This design was run with modified .lib files in place of the original ASAP7 PDK's. Gate delays, capacitances and power were changed (see the excerpt below), so these are not the results of the original ASAP7. The PDK's .lef, .gds and wire RC files are unchanged.

<file path="src/rtl/issue_ctrl_if.sv">
// Instruction-buffer / issue-controller handshake bundle.
// The master side is the buffer and the branch/back-pressure sources; issue_ctrl is the slave.
interface issue_ctrl_if;
   logic        flush;
   logic        stall;
   logic        valid1;
   logic [31:0] inst1;
   logic        valid2;
   logic [31:0] inst2;
   logic        launch1;
   logic        launch2;
   logic [31:0] sb_busy;

   modport master (
      output flush, stall, valid1, inst1, valid2, inst2,
      input  launch1, launch2, sb_busy
   );

   modport slave (
      input  flush, stall, valid1, inst1, valid2, inst2,
      output launch1, launch2, sb_busy
   );
endinterface

</file>
<file path="src/rtl/issue_ctrl.sv">
// Dual-issue scheduler with a load-use scoreboard of per-register down-counters.
// Optional ISSUE_STAT_EN adds dual/single/hazard cycle counters as outputs.
module issue_ctrl #(
   parameter int LOAD_LAT = 2,
   parameter int DUAL_EN  = 1
) (
   input  logic         clk,
   input  logic         rst,
   issue_ctrl_if.slave  bus
`ifdef ISSUE_STAT_EN
   ,
   output logic [31:0]  stat_dual,
   output logic [31:0]  stat_single,
   output logic [31:0]  stat_hazard
`endif
);

   localparam logic [6:0] OP_LUI    = 7'b0110111;
   localparam logic [6:0] OP_AUIPC  = 7'b0010111;
   localparam logic [6:0] OP_JAL    = 7'b1101111;
   localparam logic [6:0] OP_JALR   = 7'b1100111;
   localparam logic [6:0] OP_OP     = 7'b0110011;
   localparam logic [6:0] OP_STORE  = 7'b0100011;
   localparam logic [6:0] OP_BRANCH = 7'b1100011;
   localparam logic [6:0] OP_LOAD   = 7'b0000011;
   localparam logic [6:0] OP_SYS    = 7'b1110011;
   localparam logic [1:0] LAT       = 2'(LOAD_LAT);

   logic [6:0]  w_op1, w_op2;
   logic [4:0]  w_rd1, w_rs1_1, w_rs2_1, w_rd2, w_rs1_2, w_rs2_2;
   logic        w_use1_1, w_use2_1, w_wr1, w_mem1, w_ctrl1, w_sys1;
   logic        w_use1_2, w_use2_2, w_wr2, w_mem2, w_sys2;
   logic        w_haz1, w_haz2, w_raw, w_waw;
   logic        w_launch1, w_launch2, w_ld1, w_ld2;
   logic [31:0] w_busy;
   logic [1:0]  r_cnt [31:1];
   logic        w_unused;

   assign w_op1   = bus.inst1[6:0];
   assign w_rd1   = bus.inst1[11:7];
   assign w_rs1_1 = bus.inst1[19:15];
   assign w_rs2_1 = bus.inst1[24:20];
   assign w_op2   = bus.inst2[6:0];
   assign w_rd2   = bus.inst2[11:7];
   assign w_rs1_2 = bus.inst2[19:15];
   assign w_rs2_2 = bus.inst2[24:20];
   assign w_unused = &{1'b0, bus.inst1[31:25], bus.inst1[14:12],
                       bus.inst2[31:25], bus.inst2[14:12]};

   assign w_use1_1 = !(w_op1 == OP_LUI || w_op1 == OP_AUIPC || w_op1 == OP_JAL);
   assign w_use2_1 = (w_op1 == OP_OP || w_op1 == OP_STORE || w_op1 == OP_BRANCH);
   assign w_wr1    = !(w_op1 == OP_STORE || w_op1 == OP_BRANCH) && (w_rd1 != 5'd0);
   assign w_mem1   = (w_op1 == OP_LOAD || w_op1 == OP_STORE);
   assign w_ctrl1  = (w_op1 == OP_BRANCH || w_op1 == OP_JAL || w_op1 == OP_JALR);
   assign w_sys1   = (w_op1 == OP_SYS);

   assign w_use1_2 = !(w_op2 == OP_LUI || w_op2 == OP_AUIPC || w_op2 == OP_JAL);
   assign w_use2_2 = (w_op2 == OP_OP || w_op2 == OP_STORE || w_op2 == OP_BRANCH);
   assign w_wr2    = !(w_op2 == OP_STORE || w_op2 == OP_BRANCH) && (w_rd2 != 5'd0);
   assign w_mem2   = (w_op2 == OP_LOAD || w_op2 == OP_STORE);
   assign w_sys2   = (w_op2 == OP_SYS);

   assign w_busy[0] = 1'b0;
   for (genvar g = 1; g < 32; g++) begin : g_busy
      assign w_busy[g] = (r_cnt[g] != 2'd0);
   end

   assign w_haz1 = (w_use1_1 && w_busy[w_rs1_1]) || (w_use2_1 && w_busy[w_rs2_1]);
   assign w_haz2 = (w_use1_2 && w_busy[w_rs1_2]) || (w_use2_2 && w_busy[w_rs2_2]);
   assign w_raw  = w_wr1 && ((w_use1_2 && w_rs1_2 == w_rd1) || (w_use2_2 && w_rs2_2 == w_rd1));
   assign w_waw  = w_wr1 && w_wr2 && (w_rd1 == w_rd2);

   assign w_launch1 = !rst && !bus.flush && !bus.stall && bus.valid1 && !w_haz1;
   // A control-flow op in slot 1 ends the pair; only one LSU so no MEM+MEM pairs.
   assign w_launch2 = (DUAL_EN != 0) && w_launch1 && bus.valid2 && !w_haz2 && !w_raw
                      && !w_waw && !(w_mem1 && w_mem2) && !w_ctrl1 && !w_sys1 && !w_sys2;

   assign w_ld1 = w_launch1 && (w_op1 == OP_LOAD);
   assign w_ld2 = w_launch2 && (w_op2 == OP_LOAD);

   assign bus.launch1 = w_launch1;
   assign bus.launch2 = w_launch2;
   assign bus.sb_busy = w_busy;

   // x0 has no counter, so loads to x0 can never mark the scoreboard.
   for (genvar g = 1; g < 32; g++) begin : g_cnt
      always_ff @(posedge clk) begin
         if (rst)
            r_cnt[g] <= 2'd0;
         else if ((w_ld1 && w_rd1 == 5'(g)) || (w_ld2 && w_rd2 == 5'(g)))
            r_cnt[g] <= LAT;
         else if (r_cnt[g] != 2'd0)
            r_cnt[g] <= r_cnt[g] - 2'd1;
      end
   end

`ifdef ISSUE_STAT_EN
   always_ff @(posedge clk) begin
      if (rst) begin
         stat_dual   <= 32'd0;
         stat_single <= 32'd0;
         stat_hazard <= 32'd0;
      end else begin
         if (w_launch2)
            stat_dual <= stat_dual + 32'd1;
         if (w_launch1 && !w_launch2)
            stat_single <= stat_single + 32'd1;
         if (bus.valid1 && !bus.stall && !bus.flush && !w_launch1)
            stat_hazard <= stat_hazard + 32'd1;
      end
   end
`endif

endmodule

</file>
<file path="src/flat_wrapper.sv">
// flat-port wrapper written by rule: the top's interface ports become plain ports
module issue_ctrl_flat 
#(
   parameter int LOAD_LAT = 2,
   parameter int DUAL_EN  = 1
)
  (clk, rst, bus_flush, bus_stall, bus_valid1, bus_inst1, bus_valid2, bus_inst2, bus_launch1, bus_launch2, bus_sb_busy);
  issue_ctrl_if bus_i ();
  input  logic clk;
  input  logic rst;
  input wire logic [$bits(bus_i.flush)-1:0] bus_flush;
  input wire logic [$bits(bus_i.stall)-1:0] bus_stall;
  input wire logic [$bits(bus_i.valid1)-1:0] bus_valid1;
  input wire logic [$bits(bus_i.inst1)-1:0] bus_inst1;
  input wire logic [$bits(bus_i.valid2)-1:0] bus_valid2;
  input wire logic [$bits(bus_i.inst2)-1:0] bus_inst2;
  output wire logic [$bits(bus_i.launch1)-1:0] bus_launch1;
  output wire logic [$bits(bus_i.launch2)-1:0] bus_launch2;
  output wire logic [$bits(bus_i.sb_busy)-1:0] bus_sb_busy;
  assign bus_i.flush = bus_flush;
  assign bus_i.stall = bus_stall;
  assign bus_i.valid1 = bus_valid1;
  assign bus_i.inst1 = bus_inst1;
  assign bus_i.valid2 = bus_valid2;
  assign bus_i.inst2 = bus_inst2;
  assign bus_launch1 = bus_i.launch1;
  assign bus_launch2 = bus_i.launch2;
  assign bus_sb_busy = bus_i.sb_busy;
  issue_ctrl #(.LOAD_LAT(LOAD_LAT), .DUAL_EN(DUAL_EN)) u_core (.clk(clk), .rst(rst), .bus(bus_i));
endmodule
</file>
<file path="config.mk">
export PLATFORM = asap7
export DESIGN_NAME = issue_ctrl_flat
export DESIGN_NICKNAME = d
export VERILOG_FILES = /design/src/rtl/issue_ctrl_if.sv /design/src/rtl/issue_ctrl.sv /design/src/flat_wrapper.sv
export SDC_FILE = /design/constraint.sdc
export NUM_CORES = 1
export LEC_CHECK = 0
export ABC_AREA = 1
export BUFFER_PORTS_ARGS = -buffer_cell BUFx2_ASAP7_75t_R
export CAP_MARGIN = 0
export CORE_MARGIN = 3
export CORE_UTILIZATION = 53
export CORNER = WC
export CTS_CLUSTER_DIAMETER = 40
export DETAILED_ROUTE_END_ITERATION = 10
export PLACE_DENSITY = 0.77
export SYNTH_ARGS = -nofsm -noshare
export SYNTH_HDL_FRONTEND = slang
export SYNTH_SLANG_ARGS = --single-unit
export WC_NLDM_LIB_FILES = /design/modified/asap7sc7p5t_AO_RVT_SS_nldm_211120.lib /design/modified/asap7sc7p5t_INVBUF_RVT_SS_nldm_220122.lib /design/modified/asap7sc7p5t_OA_RVT_SS_nldm_211120.lib /design/modified/asap7sc7p5t_SIMPLE_RVT_SS_nldm_211120.lib /design/modified/asap7sc7p5t_SEQ_RVT_SS_nldm_220123.lib
</file>
<file path="constraint.sdc">
# times in ps, capacitances in fF
create_clock -name clk -period 1126 [get_ports clk]
set_clock_uncertainty 10 [all_clocks]
set_input_delay 56.3 -clock clk [delete_from_list [all_inputs] [get_ports clk]]
set_output_delay 56.3 -clock clk [all_outputs]
set_load 2 [all_outputs]
</file>
<file path="asap7_excerpts/config.mk">
# Excerpt of asap7/config.mk
# A value set with ?= is a default, which the design's own settings replace.
export DONT_USE_CELLS          = *x1p*_ASAP7* *xp*_ASAP7*
export DONT_USE_CELLS          += SDF* ICG*
export IO_PLACER_H             ?= M4
export IO_PLACER_V             ?= M5
export MIN_ROUTING_LAYER       ?= M2
export MIN_CLK_ROUTING_LAYER   ?= M4
export MAX_ROUTING_LAYER       ?= M7
</file>
<file path="asap7_excerpts/tech.lef">
# Excerpt of asap7/lef/asap7_tech_1x_201209.lef
LAYER M2
  TYPE ROUTING ;
  DIRECTION HORIZONTAL ;
  WIDTH 0.018 ;
  PITCH 0.045 0.036 ;
END M2
LAYER M3
  TYPE ROUTING ;
  DIRECTION VERTICAL ;
  PITCH 0.036 ;
  WIDTH 0.018 ;
END M3
LAYER M4
  TYPE ROUTING ;
  DIRECTION HORIZONTAL ;
  PITCH 0.048 ;
  WIDTH 0.024 ;
END M4
LAYER M5
  TYPE ROUTING ;
  DIRECTION VERTICAL ;
  PITCH 0.048 ;
  WIDTH 0.024 ;
END M5
LAYER M6
  TYPE ROUTING ;
  DIRECTION HORIZONTAL ;
  PITCH 0.064 ;
  WIDTH 0.032 ;
END M6
LAYER M7
  TYPE ROUTING ;
  DIRECTION VERTICAL ;
  PITCH 0.064 ;
  WIDTH 0.032 ;
  TYPE ROUTING ;
  DIRECTION VERTICAL ;
END M7
# Excerpt of asap7/lef/asap7sc7p5t_28_R_1x_220121a.lef
SITE asap7sc7p5t
  CLASS CORE ;
  SIZE 0.054 BY 0.270 ;
END asap7sc7p5t
</file>
<file path="asap7_excerpts/setRC.tcl">
# Excerpt of asap7/setRC.tcl
# kohm/um and fF/um, for estimates until the routed wires are extracted.
set_layer_rc -layer M2 -resistance 4.62311E-02 -capacitance 1.84542E-01
set_layer_rc -layer M3 -resistance 3.63251E-02 -capacitance 1.53955E-01
set_layer_rc -layer M4 -resistance 2.03083E-02 -capacitance 1.89434E-01
set_layer_rc -layer M5 -resistance 1.93005E-02 -capacitance 1.71593E-01
set_layer_rc -layer M6 -resistance 1.18619E-02 -capacitance 1.76146E-01
set_layer_rc -layer M7 -resistance 1.25311E-02 -capacitance 1.47030E-01
set_wire_rc -signal -resistance 3.23151E-02 -capacitance 1.73323E-01
set_wire_rc -clock -resistance 5.13971E-02 -capacitance 1.44549E-01
</file>
<file path="asap7_excerpts/modified/cells.lib">
/* modified .lib: these are not the original PDK's values */
/* Excerpt of the modified library that the flow read. It holds, for a selection of cell families,
   the type with the most instances after synthesis of run 1. Some cells of the worst setup path
   after layout of run 1 are included. Delay tables are given for some arcs of that path, cut to the
   rows and columns near its slews and loads. Where several tables fit an arc's edges, the slowest
   sets its delay; tables that set no delay on this path are left out. Further tables are examples,
   with their first few index points only. Units and nominal conditions, the same in each file, are
   given once. Other cells, attributes and tables are omitted. */
/* /design/modified/asap7sc7p5t_AO_RVT_SS_nldm_211120.lib (modified) */
library (asap7sc7p5t_AO_RVT_SS_nldm_211120) {
  delay_model : table_lookup;
  capacitive_load_unit (1,ff);
  leakage_power_unit : "1pW";
  time_unit : "1ps";
  voltage_unit : "1V";
  nom_voltage : 0.63;
  lu_table_template (delay_template_7x7_x1) {
    variable_1 : input_net_transition;
    variable_2 : total_output_net_capacitance;
  }
  power_lut_template (power_template_7x7_x1) {
    variable_1 : input_transition_time;
    variable_2 : total_output_net_capacitance;
  }
  cell (AO21x1_ASAP7_75t_R) {
    area : 0.08748;
    leakage_power () {
      value : 3175.18;
    }
    pin (Y) {
      direction : output;
      function : "(A1 * A2) + (B)";
      timing () {
        related_pin : "B";
        timing_sense : positive_unate;
        timing_type : combinational;
        when : "(!A1 * A2)";
        cell_fall (delay_template_7x7_x1) {
          index_1 ("40, 80, 160");
          index_2 ("0.72, 1.44");
          values ( \
            "25.7448, 28.7579", \
            "30.1601, 33.3916", \
            "36.5112, 39.9117" \
          );
        }
      }
      internal_power () {
        related_pin : "B";
        when : "(!A1 * !A2)";
        rise_power (power_template_7x7_x1) {
          index_1 ("5, 10, 20");
          index_2 ("0.72, 1.44, 2.88");
          values ( \
            "0.117246, 0.121092, 0.124031", \
            "0.113849, 0.117845, 0.121062", \
            "0.107605, 0.11114, 0.115143" \
          );
        }
      }
    }
    pin (A1) {
      direction : input;
      capacitance : 0.746034;
      rise_capacitance : 0.746034;
      fall_capacitance : 0.735237;
    }
    pin (A2) {
      direction : input;
      capacitance : 0.765965;
      rise_capacitance : 0.76562;
      fall_capacitance : 0.765965;
    }
    pin (B) {
      direction : input;
      capacitance : 0.767254;
      rise_capacitance : 0.761744;
      fall_capacitance : 0.767254;
    }
  }
}
/* /design/modified/asap7sc7p5t_INVBUF_RVT_SS_nldm_220122.lib (modified) */
library (asap7sc7p5t_INVBUF_RVT_SS_nldm_211120) {
  lu_table_template (delay_template_7x7_x1) {
    variable_1 : input_net_transition;
    variable_2 : total_output_net_capacitance;
  }
  cell (BUFx2_ASAP7_75t_R) {
    area : 0.0729;
    leakage_power () {
      value : 3432.34;
    }
    pin (Y) {
      direction : output;
      function : "A";
      timing () {
        related_pin : "A";
        timing_sense : positive_unate;
        timing_type : combinational;
        cell_rise (delay_template_7x7_x1) {
          index_1 ("5, 10, 20, 40");
          index_2 ("5.76, 11.52, 23.04, 46.08, 92.16");
          values ( \
            "32.6733, 48.1793, 78.8635, 140.12, 262.517", \
            "34.185, 49.7589, 80.3764, 141.656, 264.107", \
            "37.2171, 52.7299, 83.4407, 144.7, 267.1", \
            "42.8898, 58.3329, 89.0515, 150.323, 272.721" \
          );
        }
      }
    }
    pin (A) {
      direction : input;
      capacitance : 0.633125;
      rise_capacitance : 0.633125;
      fall_capacitance : 0.632969;
    }
  }
  cell (INVx1_ASAP7_75t_R) {
    area : 0.04374;
    leakage_power () {
      value : 1251.67;
    }
    pin (Y) {
      direction : output;
      function : "!A";
    }
    pin (A) {
      direction : input;
      capacitance : 0.636643;
      rise_capacitance : 0.636643;
      fall_capacitance : 0.635923;
    }
  }
  cell (INVx3_ASAP7_75t_R) {
    area : 0.0729;
    pin (Y) {
      direction : output;
      function : "!A";
      timing () {
        related_pin : "A";
        timing_sense : negative_unate;
        timing_type : combinational;
        cell_fall (delay_template_7x7_x1) {
          index_1 ("40, 80, 160, 320");
          index_2 ("11.52, 23.04, 46.08");
          values ( \
            "29.0726, 43.9983, 73.6732", \
            "39.9457, 56.4059, 86.076", \
            "55.167, 77.8054, 111.059", \
            "75.8496, 107.34, 153.338" \
          );
        }
      }
    }
    pin (A) {
      direction : input;
      capacitance : 1.80639;
      rise_capacitance : 1.80639;
      fall_capacitance : 1.80378;
    }
  }
}
/* /design/modified/asap7sc7p5t_OA_RVT_SS_nldm_211120.lib (modified) */
library (asap7sc7p5t_OA_RVT_SS_nldm_211120) {
  lu_table_template (delay_template_7x7_x1) {
    variable_1 : input_net_transition;
    variable_2 : total_output_net_capacitance;
  }
  cell (OAI21x1_ASAP7_75t_R) {
    area : 0.11664;
    leakage_power () {
      value : 2252.87;
    }
    pin (Y) {
      direction : output;
      function : "(!A1 * !A2) + (!B)";
      timing () {
        related_pin : "A1";
        timing_sense : negative_unate;
        timing_type : combinational;
        cell_rise (delay_template_7x7_x1) {
          index_1 ("5, 10");
          index_2 ("0.72, 1.44");
          values ( \
            "13.6009, 17.8095", \
            "14.8706, 19.0592" \
          );
        }
      }
    }
    pin (A1) {
      direction : input;
      capacitance : 1.23389;
      rise_capacitance : 1.23389;
      fall_capacitance : 1.22218;
    }
    pin (A2) {
      direction : input;
      capacitance : 1.04924;
      rise_capacitance : 1.04924;
      fall_capacitance : 1.047;
    }
    pin (B) {
      direction : input;
      capacitance : 1.40107;
      rise_capacitance : 1.39997;
      fall_capacitance : 1.40107;
    }
  }
}
/* /design/modified/asap7sc7p5t_SIMPLE_RVT_SS_nldm_211120.lib (modified) */
library (asap7sc7p5t_SIMPLE_RVT_SS_nldm_211120) {
  lu_table_template (delay_template_7x7_x1) {
    variable_1 : input_net_transition;
    variable_2 : total_output_net_capacitance;
  }
  power_lut_template (power_template_7x7_x1) {
    variable_1 : input_transition_time;
    variable_2 : total_output_net_capacitance;
  }
  cell (AND3x1_ASAP7_75t_R) {
    area : 0.08748;
    leakage_power () {
      value : 2201.39;
    }
    pin (Y) {
      direction : output;
      function : "(A * B * C)";
      timing () {
        related_pin : "A";
        timing_sense : positive_unate;
        timing_type : combinational;
        cell_rise (delay_template_7x7_x1) {
          index_1 ("5, 10, 20");
          index_2 ("0.72, 1.44, 2.88");
          values ( \
            "30.0976, 35.5728, 45.0714", \
            "31.2337, 36.6766, 46.2024", \
            "33.8379, 39.2968, 48.8159" \
          );
        }
      }
    }
    pin (A) {
      direction : input;
      capacitance : 0.658402;
      rise_capacitance : 0.656455;
      fall_capacitance : 0.658402;
    }
    pin (B) {
      direction : input;
      capacitance : 0.61336;
      rise_capacitance : 0.61336;
      fall_capacitance : 0.602381;
    }
    pin (C) {
      direction : input;
      capacitance : 0.612412;
      rise_capacitance : 0.612412;
      fall_capacitance : 0.599311;
    }
  }
  cell (NAND2x1_ASAP7_75t_R) {
    area : 0.08748;
    leakage_power () {
      value : 2345.77;
    }
    pin (Y) {
      direction : output;
      function : "(!A) + (!B)";
      timing () {
        related_pin : "A";
        timing_sense : negative_unate;
        timing_type : combinational;
        cell_rise (delay_template_7x7_x1) {
          index_1 ("5, 10");
          index_2 ("0.72, 1.44");
          values ( \
            "15.0962, 19.883", \
            "16.7544, 21.5823" \
          );
        }
      }
    }
    pin (A) {
      direction : input;
      capacitance : 1.3966;
      rise_capacitance : 1.3966;
      fall_capacitance : 1.34755;
    }
    pin (B) {
      direction : input;
      capacitance : 1.39591;
      rise_capacitance : 1.39577;
      fall_capacitance : 1.39591;
    }
  }
  cell (NOR2x1_ASAP7_75t_R) {
    area : 0.08748;
    leakage_power () {
      value : 1568.93;
    }
    pin (Y) {
      direction : output;
      function : "(!A * !B)";
      timing () {
        related_pin : "A";
        timing_sense : negative_unate;
        timing_type : combinational;
        cell_rise (delay_template_7x7_x1) {
          index_1 ("5, 10");
          index_2 ("0.72, 1.44");
          values ( \
            "12.2713, 16.3634", \
            "13.7076, 17.83" \
          );
        }
      }
    }
    pin (A) {
      direction : input;
      capacitance : 1.24107;
      rise_capacitance : 1.20528;
      fall_capacitance : 1.24107;
    }
    pin (B) {
      direction : input;
      capacitance : 1.26146;
      rise_capacitance : 1.26146;
      fall_capacitance : 1.25919;
    }
  }
  cell (OR3x1_ASAP7_75t_R) {
    area : 0.08748;
    leakage_power () {
      value : 1598.31;
    }
    pin (Y) {
      direction : output;
      function : "(A) + (B) + (C)";
      internal_power () {
        related_pin : "C";
        rise_power (power_template_7x7_x1) {
          index_1 ("5, 10, 20");
          index_2 ("0.72, 1.44, 2.88");
          values ( \
            "0.126784, 0.131332, 0.134919", \
            "0.12425, 0.128799, 0.132627", \
            "0.118035, 0.121864, 0.1259" \
          );
        }
      }
    }
    pin (A) {
      direction : input;
      capacitance : 0.669998;
      rise_capacitance : 0.669998;
      fall_capacitance : 0.669096;
    }
    pin (B) {
      direction : input;
      capacitance : 0.623302;
      rise_capacitance : 0.615257;
      fall_capacitance : 0.623302;
    }
    pin (C) {
      direction : input;
      capacitance : 0.623937;
      rise_capacitance : 0.613038;
      fall_capacitance : 0.623937;
    }
  }
  cell (OR4x1_ASAP7_75t_R) {
    area : 0.10206;
    pin (Y) {
      direction : output;
      function : "(A) + (B) + (C) + (D)";
      timing () {
        related_pin : "B";
        timing_sense : positive_unate;
        timing_type : combinational;
        cell_rise (delay_template_7x7_x1) {
          index_1 ("20, 40");
          index_2 ("0.72, 1.44");
          values ( \
            "16.2959, 19.4362", \
            "20.129, 23.2961" \
          );
        }
      }
    }
    pin (A) {
      direction : input;
      capacitance : 0.675865;
      rise_capacitance : 0.675865;
      fall_capacitance : 0.672427;
    }
    pin (B) {
      direction : input;
      capacitance : 0.622054;
      rise_capacitance : 0.614247;
      fall_capacitance : 0.622054;
    }
    pin (C) {
      direction : input;
      capacitance : 0.617141;
      rise_capacitance : 0.607495;
      fall_capacitance : 0.617141;
    }
    pin (D) {
      direction : input;
      capacitance : 0.640434;
      rise_capacitance : 0.628655;
      fall_capacitance : 0.640434;
    }
  }
  cell (TIELOx1_ASAP7_75t_R) {
    area : 0.04374;
    leakage_power () {
      value : 2.30597;
    }
    pin (L) {
      direction : output;
      function : "0";
    }
  }
  cell (XOR2x2_ASAP7_75t_R) {
    area : 0.16038;
    leakage_power () {
      value : 4509.4;
    }
    pin (Y) {
      direction : output;
      function : "(A * !B) + (!A * B)";
      timing () {
        related_pin : "A";
        timing_sense : positive_unate;
        timing_type : combinational;
        when : "!B";
        cell_rise (delay_template_7x7_x1) {
          index_1 ("5, 10");
          index_2 ("1.44, 2.88");
          values ( \
            "33.0445, 39.1523", \
            "34.5016, 40.5963" \
          );
        }
      }
    }
    pin (A) {
      direction : input;
      capacitance : 1.27088;
      rise_capacitance : 1.17526;
      fall_capacitance : 1.27088;
    }
    pin (B) {
      direction : input;
      capacitance : 1.35173;
      rise_capacitance : 1.35173;
      fall_capacitance : 1.33973;
    }
  }
}
/* /design/modified/asap7sc7p5t_SEQ_RVT_SS_nldm_220123.lib (modified) */
library (asap7sc7p5t_SEQ_RVT_SS_nldm_220123) {
  lu_table_template (delay_template_7x7) {
    variable_1 : input_net_transition;
    variable_2 : total_output_net_capacitance;
  }
  power_lut_template (passive_power_template_7x1) {
    variable_1 : input_transition_time;
  }
  cell (DFFHQNx1_ASAP7_75t_R) {
    area : 0.2916;
    leakage_power () {
      value : 6170.55;
    }
    pin (QN) {
      direction : output;
      function : "IQN";
      timing () {
        related_pin : "CLK";
        timing_sense : non_unate;
        timing_type : rising_edge;
        cell_rise (delay_template_7x7) {
          index_1 ("5, 10, 20");
          index_2 ("0.72, 1.44, 2.88");
          values ( \
            "40.6472, 45.1555, 52.5376", \
            "41.7133, 46.2185, 53.6042", \
            "43.8846, 48.387, 55.7698" \
          );
        }
      }
    }
    pin (CLK) {
      direction : input;
      capacitance : 0.437705;
      rise_capacitance : 0.437636;
      fall_capacitance : 0.437705;
      internal_power () {
        when : "(!D * !QN)";
        fall_power (passive_power_template_7x1) {
          index_1 ("5, 10, 20");
          values ( \
            "0.604745, 0.601927, 0.596437" \
          );
        }
      }
    }
    pin (D) {
      direction : input;
      capacitance : 0.514231;
      rise_capacitance : 0.514231;
      fall_capacitance : 0.508284;
    }
    ff (IQN,IQNN) {
      clocked_on : "CLK";
      next_state : "!D";
    }
  }
}
</file>
(results with the modified .lib)
---- After elaboration in Yosys (flattened, before gate mapping) ----
Memory sizes are Yosys's and may differ from the RTL's.
Index checks and enable logic that the tools add are counted.
word-level totals
  bits in registers ....................... 0
  RAM bits ................................ 62
  bits of input ports ..................... 70
  output and inout port bits .............. 34
  memories ................................ 1
operators by class
  add/sub/neg operators ................... 31
  order comparisons ....................... 4
  equality and inequality tests ........... 82
  muxes and demuxes ....................... 289
  bitwise logic cells ..................... 62
  reduce and logical (&&, ||, !) cells .... 184
memories
  name          depth  bits a word  read ports  clocked after memory_dff  write ports  line              RTL
  u_core.r_cnt  31     2            31          0                         31           issue_ctrl.sv:36  logic [1:0] r_cnt [31:1];
operators by type and width
  cell                                                        number
  2-to-1 mux 1 bit                                            223
  == test 5 bit, second input constant                        32
  2-to-1 mux 2 bit                                            62
  logical AND 1 bit                                           88
  == test 5 x 4 -> 1 bit, second input constant               16
  OR 1 bit                                                    62
  nonzero test 2 bit                                          31
  subtractor 2 x 1 -> 2 bit, second input constant            31
  == test 7 bit, second input constant                        7
  logical OR 1 bit                                            48
  == test 7 x 6 -> 1 bit, second input constant               6
  == test 5 x 3 -> 1 bit, second input constant               8
  less-than comparator 5 x 6 -> 1 bit, second input constant  4
  binary-select mux 1 bit (select 5 bit)                      4
  == test 5 x 2 -> 1 bit, second input constant               4
  == test 5 bit                                               3
  logical NOT 1 bit                                           15
  == test 7 x 2 -> 1 bit, second input constant               2
  == test 7 x 5 -> 1 bit, second input constant               2
  == test 5 x 1 -> 1 bit, second input constant               2
  nonzero test 5 bit                                          2

---- Logic depth before layout (Yosys ltp) ----
Gate-level depths: netlist of run 1.
  depth after elaboration ................. 24
  gate-level depth with buffers ........... 16
  depth with buffers taken out ............ 13

---- Worst setup path before layout of run 1 ----
No wires, ideal clock.
  path type ............................... input -> register
  start ................................... input port bus_inst1[15]
  end ..................................... register u_core.r_cnt[0][15] (netlist name)
  setup time .............................. 17.7 ps
  arrival ................................. 406.9 ps
  data required time ...................... 1098.3 ps
  setup slack ............................. 691.4 ps
  stages on the path ...................... 16
  path buffers ............................ 4
  cells stage by stage .................... BUFx6f -> INVx6 -> BUFx12f -> AO21x1 -> AOI21x1 -> OR3x1 -> AOI21x1 -> NAND2x1 -> AO21x2 -> OR2x2 -> OR4x1 -> BUFx6f -> INVx5 -> BUFx6f -> AOI21x1 -> AOI21x1
RTL lines
  element          line                RTL
  start, declared  flat_wrapper.sv:14  input wire logic [$bits(bus_i.inst1)-1:0] bus_inst1;

---- The excerpt's cells in the synthesized netlist of run 1 ----
instances and area
  cell                           number  area (um^2)
  AO21x1                         139     12.160
  OR3x1                          125     10.935
  INVx1                          111     4.855
  DFFHQNx1                       62      18.079
  NOR2x1                         42      3.674
  NAND2x1                        40      3.499
  AND3x1                         32      2.799
  OAI21x1                        31      3.616
  BUFx2                          25      1.822
  OR4x1                          15      1.531
  XOR2x2                         13      2.085
  INVx3                          2       0.146
  TIELOx1                        1       0.044
  types not in the excerpt (19)  163     18.312
  total                          801     83.558

---- Slew, load and delay along the final worst setup path of run 1 ----
Extracted parasitics: loads include the wires, and delays are computed at the effective capacitance, not at the whole load.
launch
  path type ............................... input -> register
  input arrival ........................... 56.3 ps
arcs
  cell     timing arc  transitions   wire delay to the input (ps)  slew at the input (ps)  load capacitance (fF)  arc delay (ps)  arrival at the output (ps)
  BUFx2    A to Y      rise to rise  0.1                           0.2                     18.70                  62.7            119.1
  INVx3    A to Y      rise to fall  3.1                           123.4                   15.37                  53.0            175.2
  AO21x1   B to Y      fall to fall  4.5                           68.6                    0.95                   29.9            209.6
  AO21x1   A1 to Y     fall to fall  0.1                           12.2                    1.17                   22.4            232.1
  AO21x1   A2 to Y     fall to fall  0.1                           13.2                    0.96                   20.9            253.1
  AO21x1   A1 to Y     fall to fall  0.1                           11.5                    0.76                   20.6            273.9
  AO21x1   A1 to Y     fall to fall  0.0                           10.1                    2.30                   26.1            300.0
  AOI21x1  A1 to Y     fall to rise  0.4                           20.4                    5.86                   33.0            333.4
  OR2x2    A to Y      rise to rise  0.9                           62.1                    3.78                   34.4            368.6
  OR4x1    B to Y      rise to rise  0.4                           22.3                    0.79                   17.0            386.0
  BUFx2    A to Y      rise to rise  0.1                           10.9                    32.12                  99.1            485.3
  INVx5    A to Y      rise to fall  2.2                           209.4                   19.47                  59.8            547.3
  AOI21x1  A2 to Y     fall to rise  2.3                           77.5                    1.60                   23.2            572.8
  AOI21x1  A2 to Y     rise to fall  0.2                           29.0                    0.71                   10.7            583.7
at the end point
  arrival ................................. 583.8 ps
  data required time ...................... 1185.8 ps
  setup slack ............................. 602.0 ps

(results with the modified .lib)
==> impl_metrics.toml, run 1 <==
[timing]
max_slew_margin_pct = 18.05
rsz0062_at_grt = "false"
fin_crit_ps = 524.0
report.final.slew_viol_count = 0
worstMarginPinSlew_ps = 262.3
max_freq_mhz = 1908
hold-worst-slack_ps = 40.24
totalNegativeSetupSlack_ps = 0
post-route-period-util_pct = 46.53
hold_viol = 0
setup_viol = 0

[detailed_routing]
wl_m2_um = 770
wl_m3_um = 1101
wl_m4_um = 316
wirelength_um = 2349
first_iter_violations = 241
detail-route-antenna-nets = 0
vias = 7311
wl_per_cell_um = 2.470
via_per_inst = 7.688
dr.pass1.iters = 4
drcViolationCount = 0

[critical_path]
crit_chain = "BUFx2 -> INVx3 -> AO21x1 -> AO21x1 -> AO21x1 -> AO21x1 -> AO21x1 -> AOI21x1 -> OR2x2 -> OR4x1 -> BUFx2 -> INVx5 -> AOI21x1 -> AOI21x1"
start_kind = "input port"
max_stage_delay_ps = 99
crit_path_start = "bus_inst1[20]"
r2r_cells = 11
crit_fanout = 25
critPathArrivalTime_ps = 584
r2r-start = "u_core.r_cnt[0][19]"
critPathKind = "in2reg"
regToRegSetupSlack_ps = 611
cp_data_required_time_ps = 1186
r2r_end = "u_core.r_cnt[1][13]"
slowest_stage = "BUFx2"
critPathCaptureType = "register"
path_common_cell = "AO21x1"

[clock_network]
cts-resized-gates = 0
ctsRootBufferMaster = "BUFx4"
cts_buffers = 9
path_clk_slew_ps = 28
cts_setup_buffers = 0
clockBufferDepth = 2
cts.sinks = 62
h-tree-depth = 3
tritoncts = "done"
clock_latency_ps = 79
holdBufCountCts = 0

[min_path]
holdPathStages = 3
hold_class = "in2reg"
min_to = "u_core.r_cnt[0][4]"
min_from = "rst"

[power_and_ir_drop]
ir_worst_vdd_mv = 0.5697
p_leak_nw = 2082
p_per_area_nw_per_um2 = 1665

[synth]
ys_seq_area_share_pct = 21.64
avgSynthCellArea_sq_um = 0.1043
syn_nets = 871
yosys_warnings = 2
synth-compound-area-share_pct = 29.07
synth_comb_area_leader = "simple AND/OR/NAND/NOR gates"
netlist_instances = 801
yosys_most_used_dff = "DFFHQNx1"
synthTopCellsByArea = "DFFHQNx1 22%, AO21x1 15%, OR3x1 13%, AOI21x1 6.7%, INVx1 5.8%"
ys_types = 32
synthArstFlopShare_pct = 0
yosys.area.top_type = "DFFHQNx1"
synth-simple-area-share_pct = 35.37
ys_ff_latch = 62
synth_fa_ha_area_share_pct = 0
netlist_area_sq_um = 83.56
synthXorXnorAreaFrac_pct = 2.687
synth_top_area_share_pct = 21.64

[floorplan]
chipWidth_um = 18.56
num_rows = 45
core_sq_um = 152.2
start_util_pct = 54.89
die-area_sq_um = 344.3
ioPinCount = 104
chipHeight_um = 18.56

[global_routing]
grt_usage_pct = 8.042
grt.overflow.total = 0
grt_max_degree = 26
grt_pass1_wl_um = 3471
grt_pass1_vias = 6533

[finish]
final_common_cell = "AO21x1"
reg_top3 = "u_core.r_cnt (62)"
ff_latch_area_sq_um = 18.08
utilization_pct = 59.14
nets = 926
mostFrequentLayoutCells = "139 x AO21x1, 125 x OR3x1, 111 x INVx1"
largest_register_ffs = 62
regMostFlops = "u_core.r_cnt"
drive_gt1_share_pct = 22.07
multi_input_area_sq_um = 56.09
n_fill_cell = 948
diodes = 0
area_growth_pct = 7.730

[outcome]
status = "finished, final reports clean"

[place]
dp_hpwl_um = 1853
gp_congestion = 0.6036
numPortBuffers = 82

[flow_run]
cap_violations = 0
## area by class of cell
| cell class | instances | share of cell area (%) |
|---|---|---|
| Multi-Input combinational cell | 580 | 62.31 |
| Timing Repair Buffer | 84 | 6.803 |
| Tap cell | 90 | 2.915 |
| Sequential cell | 62 | 20.08 |
| Clock inverter | 5 | 0.4373 |
| Tie cell | 1 | 0.04859 |
| Inverter | 118 | 5.993 |
| Clock buffer | 11 | 1.409 |
## report_power, final
group          switching (W)  internal (W)  total [W]
logic              0.0000163     0.0000118  0.0000298
clock network      0.0000208     0.0000302  0.0000510
registers      0.00000000179     0.0000687  0.0000690
total              0.0000371      0.000111   0.000150
## through the flow
step                      area [sq um]  std cells  worst slack (ps)   power (W)
after floorplan                  83.56        801             691.4  0.00009642
after global placement           88.35        935             536.5   0.0001010
after detailed placement         88.35        935             534.2   0.0001010
after CTS                        90.02        951             611.3   0.0001494
after global routing             90.02        951             596.2   0.0001521
final                            90.02        951             602.0   0.0001499
## Yosys cell counts (2+ instances only)
master and n:
BUFx3 7, AND3x1 32, AND5x1 6, NAND2x1 40
AO21x1 139, AOI22x1 7, NOR2x2 3, OR2x2 44
BUFx2 25, BUFx6f 5, INVx3 2, NOR3x1 2
OR4x1 15, AOI211x1 9, OR3x1 125, AOI21x1 48
XOR2x2 13, OAI21x1 31, INVx1 111, INVx2 3
DFFHQNx1 62, AND2x2 19, NOR2x1 42, BUFx12f 3
## critical path, delay by kind of cell
kind | cells | cell delay (ps)
compound gates | 8 | 187
buf+inv | 4 | 275
simple gates | 2 | 51
## cells by family after synthesis
logic type             count (synthesis)
AO/OA/AOI/OAI                        237
buffers and inverters                158
flip-flops                            62
AND/OR/NAND/NOR                      329
other                                  1
XOR/XNOR                              14
## metal layers
metal  track usage [%]  share of wire (%)  vias to the layer above
M1                   -                  -                     2818
M2               16.92                 33                     3823
M3               15.64                 47                      560
M4               2.974                 13                      108
M5               3.613                6.9                        2
M6                   0                  0                        0
M7                   0                  0                        -
## worst max-delay path by stage
stage | slack (ps) | cells past startpoint | to
after CTS | 611 | 14 | u_core.r_cnt[0][27]
after global placement | 537 | 13 | u_core.r_cnt[1][12]
after detailed placement | 534 | 13 | u_core.r_cnt[1][12]
after global routing | 596 | 14 | u_core.r_cnt[0][27]
final | 602 | 14 | u_core.r_cnt[0][27]
after floorplan | 691 | 16 | u_core.r_cnt[0][15]
No activity file was read; power rests on OpenSTA's default activity.
==> run 2, diff against run 1 <==
Clock period 1126 ps to 514 ps, I/O delays scaled along.
(results with the modified .lib)
==> impl_metrics.toml, run 2 (same netlist as run 1, synthesis figures left out) <==
[floorplan]
num_rows = 45
chipHeight_um = 18.56
core_sq_um = 152.2
start_util_pct = 54.89
die-area_sq_um = 344.3
ioPinCount = 104
chipWidth_um = 18.56

[detailed_routing]
detail-route-antenna-nets = 0
wirelength_um = 2354
wl_m3_um = 1095
wl_m4_um = 306
wl_per_cell_um = 2.434
topRoutingLayerUsed = "M5"
via_per_inst = 7.656
drcViolationCount = 0
wl_m2_um = 791
first_iter_violations = 239
vias = 7403
dr.pass1.iters = 4

[finish]
ff_latch_area_sq_um = 18.08
n_fill_cell = 958
regMostFlops = "u_core.r_cnt"
mostFrequentLayoutCells = "139 x AO21x1, 125 x OR3x1, 111 x INVx1"
nets = 942
multi_input_area_sq_um = 56.09
fin_area_sq_um = 91.50
reg_top3 = "u_core.r_cnt (62)"
area_growth_pct = 9.510
final_common_cell = "AO21x1"
largest_register_ffs = 62
diodes = 0
drive_gt1_share_pct = 23.49

[critical_path]
critPathCaptureType = "register"
cp_data_required_time_ps = 571
critPathKind = "reg2reg"
r2r_cells = 11
start_kind = "register"
critPathArrivalTime_ps = 524
r2r_end = "u_core.r_cnt[1][9]"
crit_fanout = 9
crit_path_start = "u_core.r_cnt[1][19]"
r2r-start = "u_core.r_cnt[1][19]"
crit_end = "u_core.r_cnt[1][9]"
regToRegSetupSlack_ps = 47

[timing]
totalNegativeSetupSlack_ps = 0
report.final.slew_viol_count = 0
fin_crit_ps = 466.5
max_slew_margin_pct = 13.28
post-route-period-util_pct = 90.77
setup_viol = 0
max_freq_mhz = 2143
hold_viol = 0
worstMarginPinSlew_ps = 277.5
rsz0062_at_grt = "false"

[power_and_ir_drop]
p_per_area_nw_per_um2 = 3662
p_leak_nw = 2136
ir_worst_vdd_mv = 1.091
finalPower_w = 0.0003351

[clock_network]
cts_setup_buffers = 0
h-tree-depth = 3
cts-resized-gates = 0
path_clk_slew_ps = 29
tritoncts = "done"
clockBufferDepth = 2
holdBufCountCts = 0
ctsRootBufferMaster = "BUFx4"
cts_buffers = 9
clock_latency_ps = 80
cts.sinks = 62

[min_path]
hold_class = "in2reg"

[global_routing]
grt_usage_pct = 8.025
grt.overflow.total = 0
grt_pass1_vias = 6371
grt_max_degree = 40
grt_pass1_wl_um = 3457

[flow_run]
cap_violations = 0

[place]
gp_congestion = 0.6104
placed_area_sq_um = 89.75
dp_hpwl_um = 1885
numPortBuffers = 82

[outcome]
status = "finished, final reports clean"
==> run 2: cell types whose count changed in the layout (fill, tap and decap cells not counted), sizes merged <==
| cell | previous run | this run |
|---|---|---|
| BUF | 95 | 112 |
| INV | 123 | 122 |
==> run 2: worst min-delay path by stage <==
stage	to	slack, ps	cells past startpoint	start
3_5_place_dp	u_core.r_cnt[1][0]	50	2	u_core.r_cnt[1][1]
3_3_place_gp	u_core.r_cnt[1][2]	50	2	u_core.r_cnt[1][3]
4_1_cts	u_core.r_cnt[0][15]	19	4	bus_inst2[9]
5_1_grt	u_core.r_cnt[0][15]	18	4	bus_inst2[9]
2_1_floorplan	u_core.r_cnt[1][0]	48	2	u_core.r_cnt[1][1]
6_report	u_core.r_cnt[0][15]	20	4	bus_inst2[9]
==> run 2: report_power, final <==
group / leakage, nW / total (W) / switching, W / internal [W]
clock: 53.6 / 0.000118 / 0.0000460 / 0.0000724
sequential: 304 / 0.000151 / 0.00000000383 / 0.000150
combinational: 1780 / 0.0000658 / 0.0000361 / 0.0000280
total: 2140 / 0.000335 / 0.0000821 / 0.000251
==> run 2: cell type report <==
| class | count | share of cell area [%] |
|---|---|---|
| tie cells | 1 | 0.04780 |
| flip-flops and latches | 62 | 19.76 |
| clock inverters | 4 | 0.3665 |
| well taps | 90 | 2.868 |
| repair buffers | 100 | 8.222 |
| multi-input cells | 580 | 61.30 |
| inverters | 118 | 5.895 |
| clock buffers | 12 | 1.546 |
==> run 2: worst max-delay path: stages, from the launching register on <==
cell	delay, ps
DFFHQNx1	65
NAND2x1	36
AND2x2	39
OR3x1	33
AOI21x1	16
AOI21x1	11
AO21x2	35
OR2x2	32
OR4x1	60
BUFx3	48
OAI21x1	38
OR2x2	26
==> run 2: per-layer routing <==
layer | track usage, % | vias up
M1 | - | 2850
M2 | 17.55 | 3880
M3 | 15.61 | 581
M4 | 2.318 | 92
M5 | 3.520 | 0
M6 | 0 | 0
M7 | 0 | -
==> run 2: stage by stage <==
stage / std cells / hold slack, ps / utilization, % / setup slack, ps
after detailed placement: 951 / 50.12 / 58.97 / 37.10
after floorplan: 801 / 47.84 / - / 94.23
after global routing: 967 / 17.73 / 60.11 / 36.60
after CTS: 967 / 19.21 / 60.11 / 51.49
final: 967 / 19.56 / 60.11 / 47.46
after global placement: 951 / 50.07 / 58.97 / 38.26
==> run 3, diff against run 2 <==
Settings changed: CTS_CLUSTER_SIZE set to 30, PLACE_DENSITY 0.77 to 0.8.
Clock period 514 ps to 386 ps, I/O delays scaled along.
(results with the modified .lib)
==> impl_metrics.toml, run 3 (same netlist as run 1, synthesis figures left out) <==
[place]
dp_hpwl_um = 2090
placed_area_sq_um = 98.15
post-place-ws_ps = -22.18
gp_congestion = 0.6375
numPortBuffers = 82
dp_cells = 1053

[critical_path]
crit_fanout = 5
path_delay_family = "compound AO/OA/AOI/OAI gates"
critPathCaptureType = "output pin"
critPathBufInv = 2
start_kind = "register"
critPathKind = "reg2out"
cp_data_required_time_ps = 357
critPathArrivalTime_ps = 394
path_common_cell = "AO21x1"
slowest_stage = "DFFHQNx1"
max_stage_delay_ps = 72
crit_chain = "AND2x2 -> AO21x1 -> AO21x1 -> AO21x1 -> AO21x1 -> AO21x1 -> AOI21x1 -> BUFx3 -> NOR3x1 -> BUFx3"

[power_and_ir_drop]
p_leak_nw = 2685
netSwitchingFraction_pct = 23.68
power_frac_comb_pct = 20.8
finalPower_w = 0.0004872
p_sw_w = 0.0001154
pwr-share-seq_pct = 41.2
internal_power_w = 0.0003691
power.share.clock_pct = 38.1
p_per_area_nw_per_um2 = 4704
ir_worst_vdd_mv = 2.103

[timing]
worstMarginPinSlew_ps = 255.8
max_slew_margin_pct = 20.06
report.final.slew_viol_count = 0
fin_crit_ps = 423.1
fin_ws_ps = -37.09
rsz0062_at_grt = "true"
post-route-period-util_pct = 109.6
hold_viol = 0
max_freq_mhz = 2364
setup_viol = 64

[global_routing]
grt_usage_pct = 8.960
grt_pass1_wl_um = 3874
grt_max_degree = 39
grt.overflow.total = 0
grt_pass1_vias = 7292

[detailed_routing]
wirelength_um = 2617
wl_per_cell_um = 2.401
dr.pass1.iters = 4
first_iter_violations = 162
detail-route-antenna-nets = 0
via_per_inst = 7.418
vias = 8086
drcViolationCount = 0

[finish]
diodes = 0
regMostFlops = "u_core.r_cnt"
nets = 1065
area_growth_pct = 23.96
final_common_cell = "BUFx2"
largest_register_ffs = 62
drive_gt1_share_pct = 34.10
utilization_pct = 68.05
fin_area_sq_um = 103.6
final_cells = 1090
reg_top3 = "u_core.r_cnt (62)"
mostFrequentLayoutCells = "165 x BUFx2, 139 x AO21x1, 124 x OR3x1"

[floorplan]
chipHeight_um = 18.56
chipWidth_um = 18.56
ioPinCount = 104
start_util_pct = 54.89
die-area_sq_um = 344.3
core_sq_um = 152.2
num_rows = 45

[clock_network]
tritoncts = "done"
path_clk_slew_ps = 31
holdBufCountCts = 0
cts.sinks = 62
h-tree-depth = 3
clockBufferDepth = 2
cts_buffers = 9
clock_latency_ps = 81
ctsRootBufferMaster = "BUFx4"

[outcome]
violations = "negative setup slack"
status = "finished, violations left"

[min_path]
hold_class = "in2reg"

[flow_run]
cap_violations = 0
-- run 3: through the flow --
step                hold slack, ps  setup TNS [ps]
finish                       21.85          -974.6
global route                 21.75           -1494
detailed placement           57.52          -576.8
CTS                          20.48          -727.0
floorplan                    47.84           -1053
global placement             55.83          -524.4
-- run 3: worst paths after layout --
check | endpoint | from | slack, ps | cells past startpoint
setup reg to reg | u_core.r_cnt[0][25] | u_core.r_cnt[1][18] | -29 | 11
hold / removal | u_core.r_cnt[1][1] | bus_inst2[10] | 22 | 6
hold reg to reg | u_core.r_cnt[1][8] | u_core.r_cnt[1][9] | 52 | 2
setup / recovery | bus_launch2 | u_core.r_cnt[1][28] | -37 | 10
-- run 3: layout make-up --
class | instances | area, sq um
Sequential cell | 62 | 18.11
Multi-Input combinational cell | 580 | 56.59
Tie cell | 1 | 0.04374
Inverter | 118 | 5.497
Tap cell | 90 | 2.624
Timing Repair inverter | 1 | 0.1166
Timing Repair Buffer | 222 | 18.56
Clock buffer | 13 | 1.764
Fill cell | 800 | 48.64
Clock inverter | 3 | 0.2770
-- run 3: per-layer routing --
layer / vias up / wire (um) / global-route usage, %
M3: 812 / 1217 / 17.75
M6: 2 / 1 / 0
M5: 8 / 194 / 4.284
M4: 145 / 413 / 2.601
M7: - / 1 / 0
M1: 3096 / - / -
M2: 4023 / 788 / 18.89
-- run 3: power groups by stage --
| stage | combinational [W] | sequential (W) | clock (W) |
|---|---|---|---|
| 4_1_cts | 0.0000999 | 0.000201 | 0.000185 |
| 5_1_grt | 0.000103 | 0.000200 | 0.000190 |
| 3_5_place_dp | 0.0000989 | 0.000208 | 0 |
| 6_report | 0.000101 | 0.000200 | 0.000186 |
| 3_3_place_gp | 0.0000986 | 0.000208 | 0 |
| 2_1_floorplan | 0.0000695 | 0.000208 | 0 |
-- run 3: tightest hold or removal path: cells and delay by family --
family / cells / cell delay [ps]
simple gates: 3 / 59
compound gates: 2 / 24
buf+inv: 1 / 20
-- run 3: timing repair --
item                       CTS  global route
pin swaps                   21            12
setup endpoints to repair   50            64
gates cloned                 7             0
setup buffers               11             3
gates resized for setup     47            10
